This run uses the ASAP7 PDK with modified .lib files. The gates' delay, capacitance and power values were changed, so the results differ from those of the original ASAP7. The other PDK files (.lef, .gds, wire RC) are unchanged.

==> src/rtl/edf_ic_claim.sv <==
// Claim/complete responder for the EDF interrupt controller. This block presents the winning ID
// to the core, clears the claimed source, and tracks the interrupt that is in service.
// Optional claim timeout is built when EDF_IC_CLAIM_TIMEOUT_EN is defined.
module edf_ic_claim #(
    parameter int NrParIrqs     = 2,
    parameter int TimeoutCycles = 16,
    localparam int IdWidth      = (NrParIrqs > 1) ? $clog2(NrParIrqs) : 1
) (
    input  logic                 clk_i,
    input  logic                 rst_i,
    input  logic                 irq_valid_i,
    input  logic [IdWidth-1:0]   irq_id_i,
    input  logic [NrParIrqs-1:0] irq_pend_i,
    output logic                 irq_req_o,
    output logic [IdWidth-1:0]   irq_req_id_o,
    input  logic                 irq_ack_i,
    input  logic                 irq_cmpl_i,
    input  logic [IdWidth-1:0]   irq_cmpl_id_i,
    output logic [NrParIrqs-1:0] irq_clr_o,
    output logic                 busy_o,
    output logic                 err_o,
    output logic                 timeout_o
);

    // Handshake: irq_req_o stays high with a stable irq_req_id_o until the cycle after
    // irq_ack_i is sampled high, or until the source withdraws or times out.
    localparam logic [1:0] ST_IDLE    = 2'd0;
    localparam logic [1:0] ST_REQ     = 2'd1;
    localparam logic [1:0] ST_CLAIM   = 2'd2;
    localparam logic [1:0] ST_SERVICE = 2'd3;

    logic [1:0]           state_q, state_d;
    logic [IdWidth-1:0]   id_q, id_d;
    logic                 req_q, req_d;
    logic [NrParIrqs-1:0] clr_q, clr_d;
    logic                 busy_q, busy_d;
    logic                 err_q, err_d;
    logic                 id_ok;

    assign id_ok = (int'(irq_id_i) < NrParIrqs) && irq_pend_i[irq_id_i];

`ifdef EDF_IC_CLAIM_TIMEOUT_EN
    localparam int CntW = $clog2(TimeoutCycles + 1);
    logic [CntW-1:0] cnt_q, cnt_d;
    logic            timeout_q, timeout_d;
    logic            cnt_expire;

    // The counter holds the number of REQ cycles already elapsed, so the last allowed cycle
    // is the one where the count equals TimeoutCycles-1.
    assign cnt_expire = (cnt_q == CntW'(TimeoutCycles - 1));
`endif

    always_comb begin
        state_d = state_q;
        id_d    = id_q;
        req_d   = req_q;
        clr_d   = '0;
        err_d   = err_q;
`ifdef EDF_IC_CLAIM_TIMEOUT_EN
        cnt_d     = cnt_q;
        timeout_d = 1'b0;
`endif
        if (irq_cmpl_i && (state_q != ST_SERVICE)) begin
            err_d = 1'b1;
        end
        case (state_q)
            ST_IDLE: begin
                if (irq_valid_i && id_ok) begin
                    state_d = ST_REQ;
                    id_d    = irq_id_i;
                    req_d   = 1'b1;
`ifdef EDF_IC_CLAIM_TIMEOUT_EN
                    cnt_d   = '0;
`endif
                end
            end
            ST_REQ: begin
                if (irq_ack_i) begin
                    state_d      = ST_CLAIM;
                    req_d        = 1'b0;
                    clr_d[id_q]  = 1'b1;
                end else if (!irq_pend_i[id_q]) begin
                    state_d = ST_IDLE;
                    req_d   = 1'b0;
                end
`ifdef EDF_IC_CLAIM_TIMEOUT_EN
                else if (cnt_expire) begin
                    state_d   = ST_IDLE;
                    req_d     = 1'b0;
                    timeout_d = 1'b1;
                end else begin
                    cnt_d = cnt_q + 1'b1;
                end
`endif
            end
            ST_CLAIM: begin
                state_d = ST_SERVICE;
            end
            ST_SERVICE: begin
                if (irq_cmpl_i) begin
                    if (irq_cmpl_id_i == id_q) begin
                        state_d = ST_IDLE;
                    end else begin
                        err_d = 1'b1;
                    end
                end
            end
            default: begin
                state_d = ST_IDLE;
                req_d   = 1'b0;
            end
        endcase
        busy_d = (state_d != ST_IDLE);
    end

    always_ff @(posedge clk_i) begin
        if (rst_i) begin
            state_q <= ST_IDLE;
            id_q    <= '0;
            req_q   <= 1'b0;
            clr_q   <= '0;
            busy_q  <= 1'b0;
            err_q   <= 1'b0;
        end else begin
            state_q <= state_d;
            id_q    <= id_d;
            req_q   <= req_d;
            clr_q   <= clr_d;
            busy_q  <= busy_d;
            err_q   <= err_d;
        end
    end

`ifdef EDF_IC_CLAIM_TIMEOUT_EN
    always_ff @(posedge clk_i) begin
        if (rst_i) begin
            cnt_q     <= '0;
            timeout_q <= 1'b0;
        end else begin
            cnt_q     <= cnt_d;
            timeout_q <= timeout_d;
        end
    end

    assign timeout_o = timeout_q;
`else
    assign timeout_o = 1'b0;
`endif

    assign irq_req_o    = req_q;
    assign irq_req_id_o = id_q;
    assign irq_clr_o    = clr_q;
    assign busy_o       = busy_q;
    assign err_o        = err_q;

endmodule

==> config.mk <==
export PLATFORM = asap7
export DESIGN_NAME = edf_ic_claim
export DESIGN_NICKNAME = d
export VERILOG_FILES = /design/src/rtl/edf_ic_claim.sv
export SDC_FILE = /design/constraint.sdc
export NUM_CORES = 1
export LEC_CHECK = 0
export BC_NLDM_LIB_FILES = /design/modified/asap7sc7p5t_AO_RVT_FF_nldm_211120.lib /design/modified/asap7sc7p5t_INVBUF_RVT_FF_nldm_220122.lib /design/modified/asap7sc7p5t_OA_RVT_FF_nldm_211120.lib /design/modified/asap7sc7p5t_SIMPLE_RVT_FF_nldm_211120.lib /design/modified/asap7sc7p5t_SEQ_RVT_FF_nldm_220123.lib
export CAP_MARGIN = 20
export CORE_AREA = 2 2 6.1 6.3
export CORNER = BC
export CTS_BUF_LIST = BUFx4_ASAP7_75t_R BUFx8_ASAP7_75t_R
export CTS_CLUSTER_SIZE = 16
export DETAILED_ROUTE_END_ITERATION = 10
export DIE_AREA = 0 0 8.1 8.3
export DONT_BUFFER_PORTS = 1
export HOLD_SLACK_MARGIN = 12.0
export PLACE_DENSITY = 0.63
export SYNTH_ARGS = -nofsm -noshare
export SYNTH_HDL_FRONTEND = slang
export SYNTH_SLANG_ARGS = --single-unit
==> constraint.sdc <==
# times in ps, capacitances in fF
create_clock -name clk_i -period 190 [get_ports clk_i]
set_input_delay 38 -clock clk_i [delete_from_list [all_inputs] [get_ports clk_i]]
set_output_delay 38 -clock clk_i [all_outputs]
set_load 0.5 [all_outputs]
==> asap7_excerpts/config.mk <==
# Excerpt of asap7/config.mk
# A value set with ?= is a default, which the design's own settings replace.
export DONT_USE_CELLS          = *x1p*_ASAP7* *xp*_ASAP7*
export DONT_USE_CELLS          += SDF* ICG*
export IO_PLACER_H             ?= M4
export IO_PLACER_V             ?= M5
export MIN_ROUTING_LAYER       ?= M2
export MIN_CLK_ROUTING_LAYER   ?= M4
export MAX_ROUTING_LAYER       ?= M7
==> asap7_excerpts/tech.lef <==
# Excerpt of asap7/lef/asap7_tech_1x_201209.lef
LAYER M2
  TYPE ROUTING ;
  DIRECTION HORIZONTAL ;
  WIDTH 0.018 ;
  PITCH 0.045 0.036 ;
END M2
LAYER M3
  TYPE ROUTING ;
  DIRECTION VERTICAL ;
  PITCH 0.036 ;
  WIDTH 0.018 ;
END M3
LAYER M4
  TYPE ROUTING ;
  DIRECTION HORIZONTAL ;
  PITCH 0.048 ;
  WIDTH 0.024 ;
END M4
LAYER M5
  TYPE ROUTING ;
  DIRECTION VERTICAL ;
  PITCH 0.048 ;
  WIDTH 0.024 ;
END M5
LAYER M6
  TYPE ROUTING ;
  DIRECTION HORIZONTAL ;
  PITCH 0.064 ;
  WIDTH 0.032 ;
END M6
LAYER M7
  TYPE ROUTING ;
  DIRECTION VERTICAL ;
  PITCH 0.064 ;
  WIDTH 0.032 ;
  TYPE ROUTING ;
  DIRECTION VERTICAL ;
END M7
# Excerpt of asap7/lef/asap7sc7p5t_28_R_1x_220121a.lef
SITE asap7sc7p5t
  CLASS CORE ;
  SIZE 0.054 BY 0.270 ;
END asap7sc7p5t
==> asap7_excerpts/setRC.tcl <==
# Excerpt of asap7/setRC.tcl
# kohm/um and fF/um, for estimates until the routed wires are extracted.
set_layer_rc -layer M2 -resistance 4.62311E-02 -capacitance 1.84542E-01
set_layer_rc -layer M3 -resistance 3.63251E-02 -capacitance 1.53955E-01
set_layer_rc -layer M4 -resistance 2.03083E-02 -capacitance 1.89434E-01
set_layer_rc -layer M5 -resistance 1.93005E-02 -capacitance 1.71593E-01
set_layer_rc -layer M6 -resistance 1.18619E-02 -capacitance 1.76146E-01
set_layer_rc -layer M7 -resistance 1.25311E-02 -capacitance 1.47030E-01
set_wire_rc -signal -resistance 3.23151E-02 -capacitance 1.73323E-01
set_wire_rc -clock -resistance 5.13971E-02 -capacitance 1.44549E-01
==> asap7_excerpts/modified/cells.lib <==
/* modified .lib: these are not the original PDK's values */
/* An excerpt, not the whole library; the values are the modified ones that the flow read. It holds,
   for a selection of cell families, the type with the most instances after synthesis (run 1). It
   also covers part of the worst setup path after layout (run 1). Delay tables are given for some
   arcs of that path, cut to the rows and columns near its slews and loads. Further tables are
   examples, with their first few index points only. All files have the units and conditions of the
   first. Other cells, attributes and tables are omitted. */
/* /design/modified/asap7sc7p5t_AO_RVT_FF_nldm_211120.lib (modified) */
library (asap7sc7p5t_AO_RVT_FF_nldm_211120) {
  delay_model : table_lookup;
  capacitive_load_unit (1,ff);
  leakage_power_unit : "1pW";
  time_unit : "1ps";
  voltage_unit : "1V";
  nom_voltage : 0.77;
  lu_table_template (delay_template_7x7_x1) {
    variable_1 : input_net_transition;
    variable_2 : total_output_net_capacitance;
  }
  cell (AO21x1_ASAP7_75t_R) {
    area : 0.08748;
    leakage_power () {
      value : 114.821;
    }
    pin (Y) {
      direction : output;
      function : "(A1 * A2) + (B)";
    }
    pin (A1) {
      direction : input;
      capacitance : 0.688209;
    }
    pin (A2) {
      direction : input;
      capacitance : 0.703932;
    }
    pin (B) {
      direction : input;
      capacitance : 0.704254;
    }
  }
  cell (AO21x2_ASAP7_75t_R) {
    area : 0.10206;
    pin (Y) {
      direction : output;
      function : "(A1 * A2) + (B)";
      timing () {
        related_pin : "A1";
        timing_sense : positive_unate;
        timing_type : combinational;
        cell_fall (delay_template_7x7_x1) {
          index_1 ("10, 20");
          index_2 ("1.44, 2.88");
          values ( \
            "19.9997, 22.6355", \
            "23.3754, 25.9658" \
          );
        }
      }
    }
    pin (A1) {
      direction : input;
      capacitance : 0.687795;
    }
    pin (A2) {
      direction : input;
      capacitance : 0.705469;
    }
    pin (B) {
      direction : input;
      capacitance : 0.70575;
    }
  }
}
/* /design/modified/asap7sc7p5t_INVBUF_RVT_FF_nldm_220122.lib (modified) */
library (asap7sc7p5t_INVBUF_RVT_FF_nldm_211120) {
  lu_table_template (delay_template_7x7_x1) {
    variable_1 : input_net_transition;
    variable_2 : total_output_net_capacitance;
  }
  power_lut_template (power_template_7x7_x1) {
    variable_1 : input_transition_time;
    variable_2 : total_output_net_capacitance;
  }
  cell (BUFx12f_ASAP7_75t_R) {
    area : 0.26244;
    leakage_power () {
      value : 720.167;
    }
    pin (Y) {
      direction : output;
      function : "A";
    }
    pin (A) {
      direction : input;
      capacitance : 2.26352;
    }
  }
  cell (BUFx3_ASAP7_75t_R) {
    area : 0.08748;
    pin (Y) {
      direction : output;
      function : "A";
      timing () {
        related_pin : "A";
        timing_sense : positive_unate;
        timing_type : combinational;
        cell_rise (delay_template_7x7_x1) {
          index_1 ("20, 40, 80");
          index_2 ("2.88, 5.76, 11.52, 23.04");
          values ( \
            "16.4453, 19.1707, 24.119, 33.7891", \
            "19.8608, 22.6169, 27.6519, 37.2792", \
            "24.3064, 27.1368, 32.191, 41.8761" \
          );
        }
      }
    }
    pin (A) {
      direction : input;
      capacitance : 0.603356;
    }
  }
  cell (INVx1_ASAP7_75t_R) {
    area : 0.04374;
    leakage_power () {
      value : 77.3004;
    }
    pin (Y) {
      direction : output;
      function : "!A";
      internal_power () {
        related_pin : "A";
        rise_power (power_template_7x7_x1) {
          index_1 ("5, 10, 20");
          index_2 ("0.72, 1.44, 2.88");
          values ( \
            "0.195142, 0.200979, 0.205768", \
            "0.187889, 0.191401, 0.194956", \
            "0.190422, 0.191795, 0.19294" \
          );
        }
      }
    }
    pin (A) {
      direction : input;
      capacitance : 0.622182;
    }
  }
  cell (INVx6_ASAP7_75t_R) {
    area : 0.11664;
    pin (Y) {
      direction : output;
      function : "!A";
      timing () {
        related_pin : "A";
        timing_sense : negative_unate;
        timing_type : combinational;
        cell_fall (delay_template_7x7_x1) {
          index_1 ("5, 10, 20, 40");
          index_2 ("5.76, 11.52");
          values ( \
            "9.41402, 13.5066", \
            "11.7496, 16.3167", \
            "14.8668, 20.9181", \
            "18.6616, 26.7641" \
          );
        }
      }
    }
    pin (A) {
      direction : input;
      capacitance : 3.51854;
    }
  }
}
/* /design/modified/asap7sc7p5t_OA_RVT_FF_nldm_211120.lib (modified) */
library (asap7sc7p5t_OA_RVT_FF_nldm_211120) {
  lu_table_template (delay_template_7x7_x1) {
    variable_1 : input_net_transition;
    variable_2 : total_output_net_capacitance;
  }
  power_lut_template (power_template_7x7_x1) {
    variable_1 : input_transition_time;
    variable_2 : total_output_net_capacitance;
  }
  cell (OA211x2_ASAP7_75t_R) {
    area : 0.11664;
    pin (Y) {
      direction : output;
      function : "(A1 * B * C) + (A2 * B * C)";
      timing () {
        related_pin : "A2";
        timing_sense : positive_unate;
        timing_type : combinational;
        cell_fall (delay_template_7x7_x1) {
          index_1 ("5, 10, 20, 40");
          index_2 ("1.44, 2.88");
          values ( \
            "38.9583, 43.8534", \
            "41.2256, 46.1013", \
            "46.5792, 51.4554", \
            "56.4459, 61.2822" \
          );
        }
      }
    }
    pin (A1) {
      direction : input;
      capacitance : 0.627753;
    }
    pin (A2) {
      direction : input;
      capacitance : 0.661686;
    }
    pin (B) {
      direction : input;
      capacitance : 0.50694;
    }
    pin (C) {
      direction : input;
      capacitance : 0.518823;
    }
  }
  cell (OA21x2_ASAP7_75t_R) {
    area : 0.10206;
    leakage_power () {
      value : 269.936;
    }
    pin (Y) {
      direction : output;
      function : "(A1 * B) + (A2 * B)";
      timing () {
        related_pin : "A2";
        timing_sense : positive_unate;
        timing_type : combinational;
        cell_fall (delay_template_7x7_x1) {
          index_1 ("10, 20, 40");
          index_2 ("1.44, 2.88");
          values ( \
            "32.0038, 36.2633", \
            "37.2537, 41.5338", \
            "45.462, 49.9205" \
          );
        }
      }
      internal_power () {
        related_pin : "B";
        when : "(!A1 * A2)";
        rise_power (power_template_7x7_x1) {
          index_1 ("5, 10, 20");
          index_2 ("1.44, 2.88, 5.76");
          values ( \
            "0.391347, 0.409458, 0.429639", \
            "0.380713, 0.397622, 0.418876", \
            "0.372141, 0.38424, 0.391694" \
          );
        }
      }
    }
    pin (A1) {
      direction : input;
      capacitance : 0.717294;
    }
    pin (A2) {
      direction : input;
      capacitance : 0.752248;
    }
    pin (B) {
      direction : input;
      capacitance : 0.738132;
    }
  }
}
/* /design/modified/asap7sc7p5t_SIMPLE_RVT_FF_nldm_211120.lib (modified) */
library (asap7sc7p5t_SIMPLE_RVT_FF_nldm_250407) {
  lu_table_template (delay_template_7x7) {
    variable_1 : input_net_transition;
    variable_2 : total_output_net_capacitance;
  }
  cell (AND2x2_ASAP7_75t_R) {
    area : 0.08748;
    cell_leakage_power : 215.679;
    leakage_power () {
      value : 215.679;
    }
    pin (Y) {
      direction : output;
      function : "(A * B)";
      timing () {
        related_pin : "A";
        timing_sense : positive_unate;
        timing_type : combinational;
        cell_rise (delay_template_7x7) {
          index_1 ("5, 10");
          index_2 ("1.44, 2.88");
          values ( \
            "19.6441, 23.0078", \
            "20.9553, 24.3158" \
          );
        }
      }
    }
    pin (A) {
      direction : input;
      capacitance : 0.605114;
    }
    pin (B) {
      direction : input;
      capacitance : 0.617402;
    }
  }
  cell (NAND2x1_ASAP7_75t_R) {
    area : 0.08748;
    cell_leakage_power : 147.506;
    leakage_power () {
      value : 147.506;
    }
    pin (Y) {
      direction : output;
      function : "(!A) + (!B)";
      timing () {
        related_pin : "A";
        timing_sense : negative_unate;
        timing_type : combinational;
        cell_rise (delay_template_7x7) {
          index_1 ("5, 10");
          index_2 ("0.72, 1.44, 2.88");
          values ( \
            "13.2609, 16.6848, 23.3403", \
            "16.0637, 19.508, 26.2088" \
          );
        }
      }
    }
    pin (A) {
      direction : input;
      capacitance : 0.852394;
    }
    pin (B) {
      direction : input;
      capacitance : 0.853634;
    }
  }
  cell (NOR2x1_ASAP7_75t_R) {
    area : 0.08748;
    cell_leakage_power : 84.4061;
    leakage_power () {
      value : 84.4061;
    }
    pin (Y) {
      direction : output;
      function : "(!A * !B)";
      timing () {
        related_pin : "A";
        timing_sense : negative_unate;
        timing_type : combinational;
        cell_rise (delay_template_7x7) {
          index_1 ("5, 10, 20");
          index_2 ("0.72, 1.44");
          values ( \
            "9.81613, 12.5491", \
            "11.5793, 14.3995", \
            "13.8509, 17.2133" \
          );
        }
      }
    }
    pin (A) {
      direction : input;
      capacitance : 0.871552;
    }
    pin (B) {
      direction : input;
      capacitance : 0.883352;
    }
  }
  cell (OR3x1_ASAP7_75t_R) {
    area : 0.08748;
    cell_leakage_power : 124.499;
    leakage_power () {
      value : 124.499;
    }
    pin (Y) {
      direction : output;
      function : "(A) + (B) + (C)";
      timing () {
        related_pin : "A";
        timing_sense : positive_unate;
        timing_type : combinational;
        cell_rise (delay_template_7x7) {
          index_1 ("5, 10, 20");
          index_2 ("0.72, 1.44");
          values ( \
            "11.2836, 13.6347", \
            "12.8732, 15.2272", \
            "15.0444, 17.4323" \
          );
        }
      }
    }
    pin (A) {
      direction : input;
      capacitance : 0.62101;
    }
    pin (B) {
      direction : input;
      capacitance : 0.582528;
    }
    pin (C) {
      direction : input;
      capacitance : 0.613955;
    }
  }
  cell (TIELOx1_ASAP7_75t_R) {
    area : 0.04374;
    cell_leakage_power : 3.40098;
    leakage_power () {
      value : 3.40098;
    }
    pin (L) {
      direction : output;
      function : "0";
    }
  }
  cell (XNOR2x1_ASAP7_75t_R) {
    area : 0.17496;
    cell_leakage_power : 188.756;
    leakage_power () {
      value : 188.756;
    }
    pin (Y) {
      direction : output;
      function : "(A * B) + (!A * !B)";
      timing () {
        related_pin : "A";
        timing_sense : non_unate;
        timing_type : combinational;
        cell_rise (delay_template_7x7) {
          index_1 ("5, 10");
          index_2 ("0.72, 1.44");
          values ( \
            "9.48915, 12.0247", \
            "11.4964, 13.9841" \
          );
        }
      }
    }
    pin (A) {
      direction : input;
      capacitance : 1.89978;
    }
    pin (B) {
      direction : input;
      capacitance : 1.92014;
    }
  }
}
/* /design/modified/asap7sc7p5t_SEQ_RVT_FF_nldm_220123.lib (modified) */
library (asap7sc7p5t_SEQ_RVT_FF_nldm_220123) {
  lu_table_template (delay_template_7x7) {
    variable_1 : input_net_transition;
    variable_2 : total_output_net_capacitance;
  }
  power_lut_template (passive_power_template_7x1) {
    variable_1 : input_transition_time;
  }
  cell (DFFHQNx1_ASAP7_75t_R) {
    area : 0.2916;
    leakage_power () {
      value : 299.889;
    }
    pin (QN) {
      direction : output;
      function : "IQN";
      timing () {
        related_pin : "CLK";
        timing_sense : non_unate;
        timing_type : rising_edge;
        cell_rise (delay_template_7x7) {
          index_1 ("5, 10");
          index_2 ("0.72, 1.44, 2.88");
          values ( \
            "36.4553, 40.0531, 45.9355", \
            "38.154, 41.7088, 47.598" \
          );
        }
      }
    }
    pin (CLK) {
      direction : input;
      capacitance : 0.454149;
      internal_power () {
        when : "(!D * !QN)";
        fall_power (passive_power_template_7x1) {
          index_1 ("5, 10");
          values ( \
            "0.759136, 0.753008" \
          );
        }
      }
    }
    pin (D) {
      direction : input;
      capacitance : 0.540574;
    }
    ff (IQN,IQNN) {
      clocked_on : "CLK";
      next_state : "!D";
    }
  }
}
The following results are with the modified .lib, not the original.
## Yosys cells after proc, flatten, opt, wreduce, memory -nomap -nowiden

Cells that the tools add are included.

| operators by class | value |
|---|---|
| eq/ne operators | 7 |
| bitwise logic cells | 2 |
| divide/modulo/power cells | 0 |
| $mul | 0 |
| mux-type cells | 20 |
| order comparisons | 3 |
| shift operators | 0 |
| reductions and logical operators | 9 |
| add/sub/neg operators | 0 |

Operators by type and width:

| cell | number |
|---|---|
| two-way mux 1 bit | 12 |
| two-way mux 2 bit | 5 |
| case mux 2 bit (4 select lines) | 1 |
| equality test 2 bit (second input constant) | 2 |
| < comparator 1 x 2 -> 1 bit (second input constant) | 2 |
| != test 2 bit (second input constant) | 2 |
| nonzero test 2 bit | 2 |
| logical AND 1 bit | 3 |
| != test 3 bit (second input constant) | 1 |
| AND reduction 3 bit | 1 |
| OR reduction 3 bit | 1 |
| equality test 2 x 1 -> 1 bit (second input constant) | 1 |
| zero test 2 bit | 1 |
| NOT 1 bit | 2 |
| case mux 1 bit (2 select lines) | 1 |
| AND reduction 2 bit | 1 |
| demux 1 bit (select 1 bit) | 1 |
| equality test 1 bit | 1 |
| >= comparator 1 bit (second input constant) | 1 |

| storage, ports and cells | value |
|---|---|
| register bits | 8 |
| memories | 0 |
| output and inout bits | 7 |
| bits in writable memories | 0 |
| bits in read-only memories | 0 |
| input bits | 9 |
| bits in latches | 0 |

## Logic depth before layout (Yosys ltp)

Gate-level depths: netlist (run 1).

| logic depth | value |
|---|---|
| depth after elaboration | 6 |
| depth in mapped cells | 5 |

## Worst setup path before layout (run 1)

OpenSTA, ideal clock, no wires.

| path | value |
|---|---|
| path type | register to register |
| from | reg id_q, in the netlist irq_req_id_o |
| to | reg busy_q, in the netlist busy_o |
| buffers on the path | 1 |
| cell stages (with the launch flop) | 6 |
| slack | 9.4 ps |
| library setup time | 11.9 ps |
| data arrival time | 168.7 ps |
| path through | DFFHQNx1 BUFx12f AND2x4 AO21x2 OA211x2 OA21x2 |

| on the way | value |
|---|---|
| longest elaborated chain between the ends | 6 |
| elaborated cells between the ends (all ways) | 9 |
| those cells by class | 1 x eq/ne; 7 x mux; 1 x reduce/logical |

Ends and longest elaborated chain:

| what | line | text |
|---|---|---|
| from (decl) | 33 | `logic [IdWidth-1:0] id_q, id_d;` |
| from (signal assigned) | 126 | `id_q <= id_d;` |
| two-way mux 1 bit (implied by the code) (2 in series) | 82 | `end else if (!irq_pend_i[id_q]) begin` |
| two-way mux 2 bit | 82 |  |
| two-way mux 2 bit | 78 | `if (irq_ack_i) begin` |
| case mux 2 bit (4 select lines) (*) | 66 | `case (state_q)` |
| nonzero test 2 bit (*) | 113 | `busy_d = (state_d != ST_IDLE);` |
| to (signal assigned) | 129 | `busy_q <= busy_d;` |
| to (decl) | 36 | `logic busy_q, busy_d;` |

Every way passes the cells marked *; elsewhere a longest branch is shown, timed or not. The select of a mux whose other input is x is not followed.
A chain may end at the register's enable or synchronous reset.

## Final worst setup path (run 1)

Ends and elaborated chain as after synthesis.

## The excerpt's cells in the synthesized netlist (run 1)

Cells by type:

| library cell | number | area (um2) |
|---|---|---|
| INVx1 | 11 | 0.481 |
| DFFHQNx1 | 8 | 2.333 |
| OA21x2 | 4 | 0.408 |
| AO21x1 | 4 | 0.350 |
| NOR2x1 | 3 | 0.262 |
| AND2x2 | 2 | 0.175 |
| NAND2x1 | 2 | 0.175 |
| OR3x1 | 2 | 0.175 |
| BUFx12f | 1 | 0.262 |
| XNOR2x1 | 1 | 0.175 |
| INVx6 | 1 | 0.117 |
| OA211x2 | 1 | 0.117 |
| AO21x2 | 1 | 0.102 |
| TIELOx1 | 1 | 0.044 |
| types not in the excerpt (9) | 9 | 0.991 |
| total | 51 | 6.167 |

## Cell delays on the worst setup path of the routed design (run 1)

Loads are pin plus wire capacitance. Wire resistance can move a delay away from a plain table lookup.

| start of the path | value |
|---|---|
| path type | register to register |
| launch clock arrival | 31.3 ps |

Arc by arc:

| library cell | arc | edge in and out | input wire delay (ps) | input transition (ps) | fanout | load (fF) | cell delay (ps) | output arrival (ps) |
|---|---|---|---|---|---|---|---|---|
| DFFHQNx1 | CLK -> QN | rise -> rise | 0.0 | 8.2 | 2 | 1.93 | 43.1 | 74.4 |
| BUFx3 | A -> Y | rise -> rise | 0.1 | 22.1 | 4 | 7.86 | 21.2 | 95.6 |
| INVx6 | A -> Y | rise -> fall | 0.4 | 18.3 | 4 | 3.23 | 11.7 | 107.8 |
| AO21x2 | A1 -> Y | fall -> fall | 0.2 | 13.1 | 3 | 2.38 | 22.6 | 130.7 |
| OA211x2 | A2 -> Y | fall -> fall | 0.3 | 11.3 | 1 | 0.88 | 40.0 | 171.0 |
| OA21x2 | A2 -> Y | fall -> fall | 0.1 | 17.2 | 1 | 0.63 | 33.3 | 204.4 |

| end of the path | value |
|---|---|
| data arrival time | 204.4 ps |
| required time | 218.5 ps |
| slack | 14.1 ps |

The following results are with the modified .lib, not the original.
==> results of run 1 <==
metrics by stage:
| step | cells | power (uW) |
|---|---|---|
| 2_1_floorplan | 51 | 111 |
| 3_3_place_gp | 81 | 111 |
| 3_5_place_dp | 81 | 111 |
| 4_1_cts | 85 | 179 |
| 5_1_grt | 85 | 183 |
| 6_report | 85 | 178 |
power breakdown:
group	internal [uW]	leakage [uW]	total [uW]	switching, uW
Combinational	21.0	0.00501	34.4	13.4
Clock	49.2	0.000315	68.2	19.0
Sequential	72.8	0.00259	75.2	2.33
kinds of logic (layout without fill, tap and decap cells):
family	after synthesis	in the layout	synth area share (%)
AO/OA/AOI/OAI	14	14	23.6
XOR/XNOR	1	1	2.84
buffers and inverters	14	18	15.1
flip-flops	8	8	37.8
other	1	1	0.709
AND/OR/NAND/NOR	13	13	19.9
synthesized netlist by cell type (all sizes together):
| cell type | n |
|---|---|
| AO21 | 5 |
| NAND2 | 2 |
| AO22 | 1 |
| XNOR2 | 1 |
| AOI21 | 1 |
| BUF | 2 |
| AND4 | 1 |
| NOR2 | 3 |
| INV | 12 |
| DFFHQN | 8 |
| AND3 | 1 |
| OAI21 | 1 |
| OR3 | 2 |
| OA21 | 4 |
| AND2 | 3 |
| TIELO | 1 |
| OA211 | 1 |
| AO32 | 1 |
| OR2 | 1 |
metal layers:
layer	up-vias	share of wire, %
M1	166	-
M2	192	35
M3	23	37
M4	10	18
M5	0	8.5
M6	0	0
M7	-	0
final timing paths:
check                            start                     end  slack, ps  depth (start not counted)
max          irq_req_id_o$_SDFFE_PP0P_       busy_o$_SDFF_PP0_         14                          5
min                              rst_i  irq_req_o$_SDFFE_PP0P_         15                          2
max reg2reg  irq_req_id_o$_SDFFE_PP0P_       busy_o$_SDFF_PP0_         14                          5
min reg2reg     irq_req_o$_SDFFE_PP0P_  irq_req_o$_SDFFE_PP0P_         56                          2
final cells by class:
type | count | area [sq um]
multi-input cells | 28 | 2.86
fillers | 88 | 8.92
clock buffers | 3 | 0.306
well taps | 30 | 0.875
tie cells | 1 | 0.0437
repair buffers | 3 | 0.248
inverters | 12 | 0.598
flip-flops and latches | 8 | 2.33
flip-flops by register name, summed over array words and instances (netlist names):
name,flops
irq_clr_o,2
state_q,2
irq_req_o,1
busy_o,1
err_o,1
irq_req_id_o,1
worst max-delay path, stage by stage, from the launching register on:
cell	delay, ps
DFFHQNx1	43
BUFx3	21
INVx6	12
AO21x2	23
OA211x2	40
OA21x2	33
timing repair:
action | 4_1_cts | 5_1_grt
hold endpoints to repair | 1 | 0
resized for setup | 0 | 0
hold buffers | 1 | 0
endpoints found under the setup margin | 0 | 0
==> out/metrics.yaml, run 1 <==
run_status:
  status: "complete, no violations"
placed_design:
  io_buffers: 0
  place_hpwl_um: 96.3
  place_ws_ps: 6.83
  dpl_cell_area_sq_um: 6.88
  routabilityCongestion: 0.494
clock_tree:
  postCtsSetupBuffers: 0
  cts.sinks: 8
  numCtsBuffers: 3
  htreeDepth: 1
  clk_pin_slew_ps: 9
  clk_path_buf_depth: 2
  clkLatencyLatePin_ps: 32
  cts_tree: "done"
  root_buffer: "BUFx4"
setup_path:
  critPathMaxFanout: 4
  end_kind: "flop"
  cp_data_required_time_ps: 219
  cp_data_arrival_time_ps: 204
  path_class: "flop to flop"
  start_kind: "flop"
timing:
  max_slew_margin_pct: 85.5
  setup_viol_count_final: 0
  min_period_ps: 176
  tightest_slew_ps: 46.4
  clock_skew_ps: 0.845
  rsz0062_at_grt: "no"
  tns_ps: 0
  hold_ws_ps: 14.7
  setup_ws_ps: 14.1
  hold_violations: 0
  fmax_ghz: 5.69
  slew_violations: 0
  finalCritPeriodShare_pct: 92.6
cells_and_area:
  final_common_cell: "INVx1"
  fin_nets: 66
  drive_above_1_share_pct: 32.7
  n_antenna_cell: 0
  fin_util_pct: 44.9
  fin_area_sq_um: 7.26
  mostFrequentLayoutCells: "INVx1 (11), DFFHQNx1 (8), AO21x1 (4), OA21x2 (4)"
  syn2layout_area_growth_pct: 17.7
worst_hold_path:
  hold_class: "input port to flop"
routing:
  vias_per_cell: 4.60
  vias: 391
  drt_iter0_markers: 16
  drt-total-wl_um: 106
  m4_wirelength_um: 19
  ant_nets: 0
  wl_m2_um: 37
  wl_m3_um: 39
  wl_per_cell_um: 1.25
  dr.pass1.iters: 2
  drc: 0
synth:
  yosysSeqAreaShare_pct: 37.8
  synth_seq_cells: 8
  syn-num-nets: 60
  yosys-top-cells-area: "DFFHQNx1 (38%), INVx1 (7.8%), OA21x2 (6.6%), AO21x1 (5.7%), BUFx12f (4.3%)"
  ys_types: 23
  ys.warnings.count: 1
  avgSynthCellArea_sq_um: 0.121
  synth_area_leader_cell: "DFFHQNx1"
  synth_area_sq_um: 6.17
  yosys.area.top_type_share_pct: 37.8
  synthCells: 51
global_route:
  grt_max_degree: 7
  top_usage_layer: "M3"
  m2_usage_pct: 3.48
  globalRoutem3Util_pct: 3.67
  grt_pass1_vias: 424
  track_usage_pct: 2.22
  grt_use_m4_pct: 2.58
  grt_pass1_wl_um: 173
  gr-total-overflow: 0
die:
  dieHeight_um: 8.30
  pin_count: 16
  dieArea_sq_um: 67.2
  chipWidth_um: 8.10
  start_util_pct: 38.1
  core-area_sq_um: 16.2
  placementRows: 15
pwr:
  powerDensity_nw_per_um2: 24500
  ir_drop_v: 0.00357
  p_leak_uw: 0.00791
job:
  max-cap-violations: 0
(Power assumes the default switching activity.)
==> inputs of run 2 (changes only) <==
Settings changed: ABC_AREA set to 1, PLACE_DENSITY 0.63 to 0.68.
The following results are with the modified .lib, not the original.
==> out/metrics.yaml, run 2 <==
placed_design:
  io_buffers: 0
  routabilityCongestion: 0.494
  place_hpwl_um: 99.5
  dpl_cell_area_sq_um: 7.41
die:
  chipWidth_um: 8.10
  core-area_sq_um: 16.2
  pin_count: 16
  start_util_pct: 42.5
  dieArea_sq_um: 67.2
  placementRows: 15
  dieHeight_um: 8.30
setup_path:
  path_cells: "BUFx6f -> XOR2x1 -> AOI21x1 -> INVx1 -> AOI21x1"
  path_class: "flop to flop"
  cpMostUsedCell: "AOI21x1"
  end_kind: "flop"
  cp_data_arrival_time_ps: 175
  crit_path_top_delay_cell: "DFFHQNx1"
  cp_slowest_stage_delay_ps: 50
  r2r_cells: 5
  cp_data_required_time_ps: 211
  start_kind: "flop"
  critPathMaxFanout: 4
synth:
  yosysSeqAreaShare_pct: 33.9
  ys.warnings.count: 1
  synth_area_sq_um: 6.88
  ys_async_sr_fraction_pct: 0
  synthCells: 55
  ys_types: 20
  yosys.area.top_type_share_pct: 33.9
  ys.flop_type: "DFFHQNx1"
  ys_top_cells_by_count: "AOI21x1 (10), INVx1 (10), DFFHQNx1 (8), NAND2x1 (4), NOR2x1 (4)"
  syn-num-nets: 64
  yosys-top-cells-area: "DFFHQNx1 (34%), AOI21x1 (17%), INVx1 (6.4%), NAND2x1 (5.1%), NOR2x1 (5.1%)"
  synth_seq_cells: 8
  avgSynthCellArea_sq_um: 0.125
  synth_area_leader_cell: "DFFHQNx1"
clock_tree:
  clk_path_buf_depth: 2
  cts.sinks: 8
  cts-resized-gates: 0
  postCtsSetupBuffers: 0
  root_buffer: "BUFx4"
  clk_pin_slew_ps: 8
  htreeDepth: 1
  clkLatencyLatePin_ps: 31
  cts_hold_buf: 2
  numCtsBuffers: 3
  cts_tree: "done"
global_route:
  grt_pass1_wl_um: 188
  track_usage_pct: 2.26
  grt_pass1_vias: 404
  gr-total-overflow: 0
  grt_max_degree: 7
timing:
  min_period_ps: 154
  rsz0062_at_grt: "no"
  hold_violations: 0
  tightest_slew_ps: 41.1
  finalCritPeriodShare_pct: 81.3
  slew_violations: 0
  clock_skew_ps: 0.532
  max_slew_margin_pct: 87.2
  tns_ps: 0
  setup_viol_count_final: 0
  fmax_ghz: 6.48
routing:
  drt-total-wl_um: 115
  drc: 0
  drt_iter0_markers: 10
  vias_per_cell: 4.66
  vias: 405
  dr.pass1.iters: 2
  ant_nets: 0
  wl_per_cell_um: 1.32
pwr:
  powerDensity_nw_per_um2: 23500
  p_leak_uw: 0.00790
  ir_drop_v: 0.00493
cells_and_area:
  mostFrequentLayoutCells: "INVx1 (10), AOI21x1 (10), DFFHQNx1 (8)"
  drive_above_1_share_pct: 24.6
  syn2layout_area_growth_pct: 14.2
  fin_area_sq_um: 7.86
  n_antenna_cell: 0
  fin_util_pct: 48.6
  fin_nets: 68
  nFillCells: 85
run_status:
  status: "complete, no violations"
job:
  max-cap-violations: 0
worst_hold_path:
  min_path_cells: 2
  hold_class: "input port to flop"
==> run 2: cell count changes in the layout (fill, tap and decap cells not counted), sizes merged, moves of 2 or more <==
cell | before | now
AOI21 | 1 | 10
NOR2 | 3 | 5
OA21 | 4 | 0
OR3 | 2 | 0
NAND2 | 2 | 5
AO21 | 5 | 3
AND2 | 3 | 0
==> run 2: worst paths after layout <==
kind / start / end / slack [ps]
setup / recovery: irq_req_id_o$_SDFFE_PP0P_ / state_q[0]$_SDFF_PP0_ / 36
hold / removal: irq_ack_i / busy_o$_SDFF_PP0_ / 15
setup reg to reg: irq_req_id_o$_SDFFE_PP0P_ / state_q[0]$_SDFF_PP0_ / 36
hold reg to reg: err_o$_SDFF_PP0_ / err_o$_SDFF_PP0_ / 40
==> run 2: area by class of cell <==
cell class	count	area, sq um	share of cell area [%]
inverters	13	0.773	9.83
well taps	30	0.875	11.1
repair buffers	3	0.292	3.71
clock buffers	3	0.306	3.90
multi-input cells	29	3.24	41.2
flip-flops and latches	8	2.33	29.7
tie cells	1	0.0437	0.557
==> run 2: layer usage <==
metal / wire, um / global-route usage, %
M2: 39 / 3.95
M6: 0 / 0
M5: 9 / 1.06
M7: 0 / 0
M3: 42 / 3.53
M4: 22 / 2.82
==> run 2: critical path, delay by kind of cell (launching register included) <==
| kind | cells | cell delay (ps) |
|---|---|---|
| AOI/OAI and AO/OA | 2 | 25 |
| DFF | 1 | 50 |
| buffers and inverters | 2 | 41 |
| xor gates and xnor gates | 1 | 26 |
==> run 2: cell families (layout without fill, tap and decap cells) <==
kind of cell / after synthesis / after routing / synth area share, %
AOI/OAI and AO/OA: 14 / 14 / 22.9
other: 1 / 1 / 0.636
buffers and inverters: 17 / 19 / 18.4
DFF: 8 / 8 / 33.9
and+or+nand+nor: 14 / 14 / 21.6
xor gates and xnor gates: 1 / 1 / 2.54
==> run 2: per-stage QoR <==
step | hold WS (ps) | setup slack, ps | power, uW | instances
CTS | 15.0 | 35.2 | 186 | 87
global route | 15.0 | 28.6 | 190 | 87
detailed placement | 33.2 | 33.0 | 116 | 82
finish | 14.8 | 35.6 | 185 | 87
floorplan | 38.4 | 42.2 | 120 | 55
global placement | 33.2 | 34.0 | 116 | 82
==> run 2: power by group <==
group | internal (uW) | switching [uW] | total, uW
combinational | 18.8 | 20.4 | 39.2
sequential | 73.4 | 3.95 | 77.3
clock | 49.2 | 18.9 | 68.0
==> inputs of run 3 (changes only) <==
Settings changed: PLACE_DENSITY 0.68 to 0.66.
Clock period 190 ps to 150 ps, I/O delays scaled along.
The following results are with the modified .lib, not the original.
==> out/metrics.yaml, run 3 (same netlist as run 2, synthesis figures left out) <==
global_route:
  track_usage_pct: 2.45
  gr-total-overflow: 0
  grt_pass1_vias: 407
  grt_max_degree: 7
  grt_pass1_wl_um: 189
routing:
  vias_per_cell: 4.70
  vias: 423
  wl_per_cell_um: 1.34
  drt-total-wl_um: 121
  dr.pass1.iters: 2
  drc: 0
  ant_nets: 0
  drt_iter0_markers: 7
clock_tree:
  cts.sinks: 8
  cts_tree: "done"
  clk_pin_slew_ps: 8
  numCtsBuffers: 3
  clkLatencyLatePin_ps: 32
  root_buffer: "BUFx4"
  htreeDepth: 1
  clk_path_buf_depth: 2
  postCtsSetupBuffers: 0
die:
  placementRows: 15
  pin_count: 16
  core-area_sq_um: 16.2
  dieHeight_um: 8.30
  dieArea_sq_um: 67.2
  chipWidth_um: 8.10
  start_util_pct: 42.5
timing:
  finalCritPeriodShare_pct: 94.1
  tns_ps: 0
  tightest_slew_ps: 41.4
  setup_ws_ps: 8.80
  min_period_ps: 141
  max_slew_margin_pct: 87.1
  setup_viol_count_final: 0
  slew_violations: 0
  clock_skew_ps: 0.678
  rsz0062_at_grt: "no"
  fmax_ghz: 7.08
  hold_violations: 0
pwr:
  powerDensity_nw_per_um2: 29400
  p_leak_uw: 0.00846
  ir_drop_v: 0.00459
cells_and_area:
  fin_util_pct: 50.5
  n_antenna_cell: 0
  nFillCells: 96
  fin_area_sq_um: 8.16
  mostFrequentLayoutCells: "INVx1 (10), AOI21x1 (10), DFFHQNx1 (8)"
  multiInputGateArea_sq_um: 3.24
  syn2layout_area_growth_pct: 18.6
  fin_nets: 71
  drive_above_1_share_pct: 28.3
  regArea_sq_um: 2.33
run_status:
  status: "complete, no violations"
setup_path:
  start_kind: "flop"
  cp_data_required_time_ps: 172
  cp_data_arrival_time_ps: 163
  end_kind: "flop"
  critPathMaxFanout: 4
  path_class: "flop to flop"
placed_design:
  dpl_cell_area_sq_um: 7.64
  io_buffers: 0
  routabilityCongestion: 0.486
  place_hpwl_um: 104
  place_ws_ps: 5.83
worst_hold_path:
  hold_class: "input port to flop"
job:
  max-cap-violations: 0
## run 3: cell count changes in the layout (fill, tap and decap cells not counted), sizes merged
cell / before / now
BUF: 6 / 9
## run 3: area by class of cell
class,instances,area share [%]
Timing Repair Buffer,6,7.32
Sequential cell,8,28.6
Tap cell,30,10.7
Multi-Input combinational cell,29,39.6
Inverter,13,9.46
Clock buffer,3,3.75
Tie cell,1,0.536
## run 3: where the power goes
part / internal (uW) / total, uW / switching, uW / leakage [uW]
Combinational: 28.1 / 56.2 / 28.2 / 0.00557
Clock: 62.3 / 86.7 / 24.5 / 0.000315
Sequential: 92.9 / 97.0 / 4.09 / 0.00258
Total: 183 / 240 / 56.7 / 0.00846
## run 3: through the flow
step / hold slack [ps] / total power (uW) / std cells
finish: 15.5 / 240 / 90
floorplan: 38.4 / 152 / 55
CTS: 15.2 / 242 / 90
global route: 17.1 / 247 / 90
global placement: 25.2 / 151 / 84
detailed placement: 25.3 / 151 / 84
## run 3: routing by layer
layer / vias to the layer above / track usage (%) / routed length (um)
M3: 30 / 4.09 / 48
M5: 0 / 2.24 / 11
M4: 13 / 2.64 / 24
M2: 206 / 3.48 / 36
M7: - / 0 / 0
M1: 174 / - / -
M6: 0 / 0 / 0
## run 3: worst paths after layout
kind / from / endpoint / slack [ps] / cells past startpoint
max: state_q[1]$_SDFF_PP0_ / irq_clr_o[0]$_SDFF_PP0_ / 9 / 4
min: rst_i / irq_clr_o[1]$_SDFF_PP0_ / 16 / 2
max reg2reg: state_q[1]$_SDFF_PP0_ / irq_clr_o[0]$_SDFF_PP0_ / 9 / 4
min reg2reg: err_o$_SDFF_PP0_ / err_o$_SDFF_PP0_ / 40 / 1
## run 3: timing repair
action                    4_1_cts  5_1_grt
hold endpoints to repair        8        0
hold buffers                    3        0
gates resized for setup         0        0
## run 3: worst max-delay path: stages (launching register included)
cell      delay (ps)
DFFHQNx1          46
INVx2             12
OR2x6             24
INVx4             14
AND4x2            34
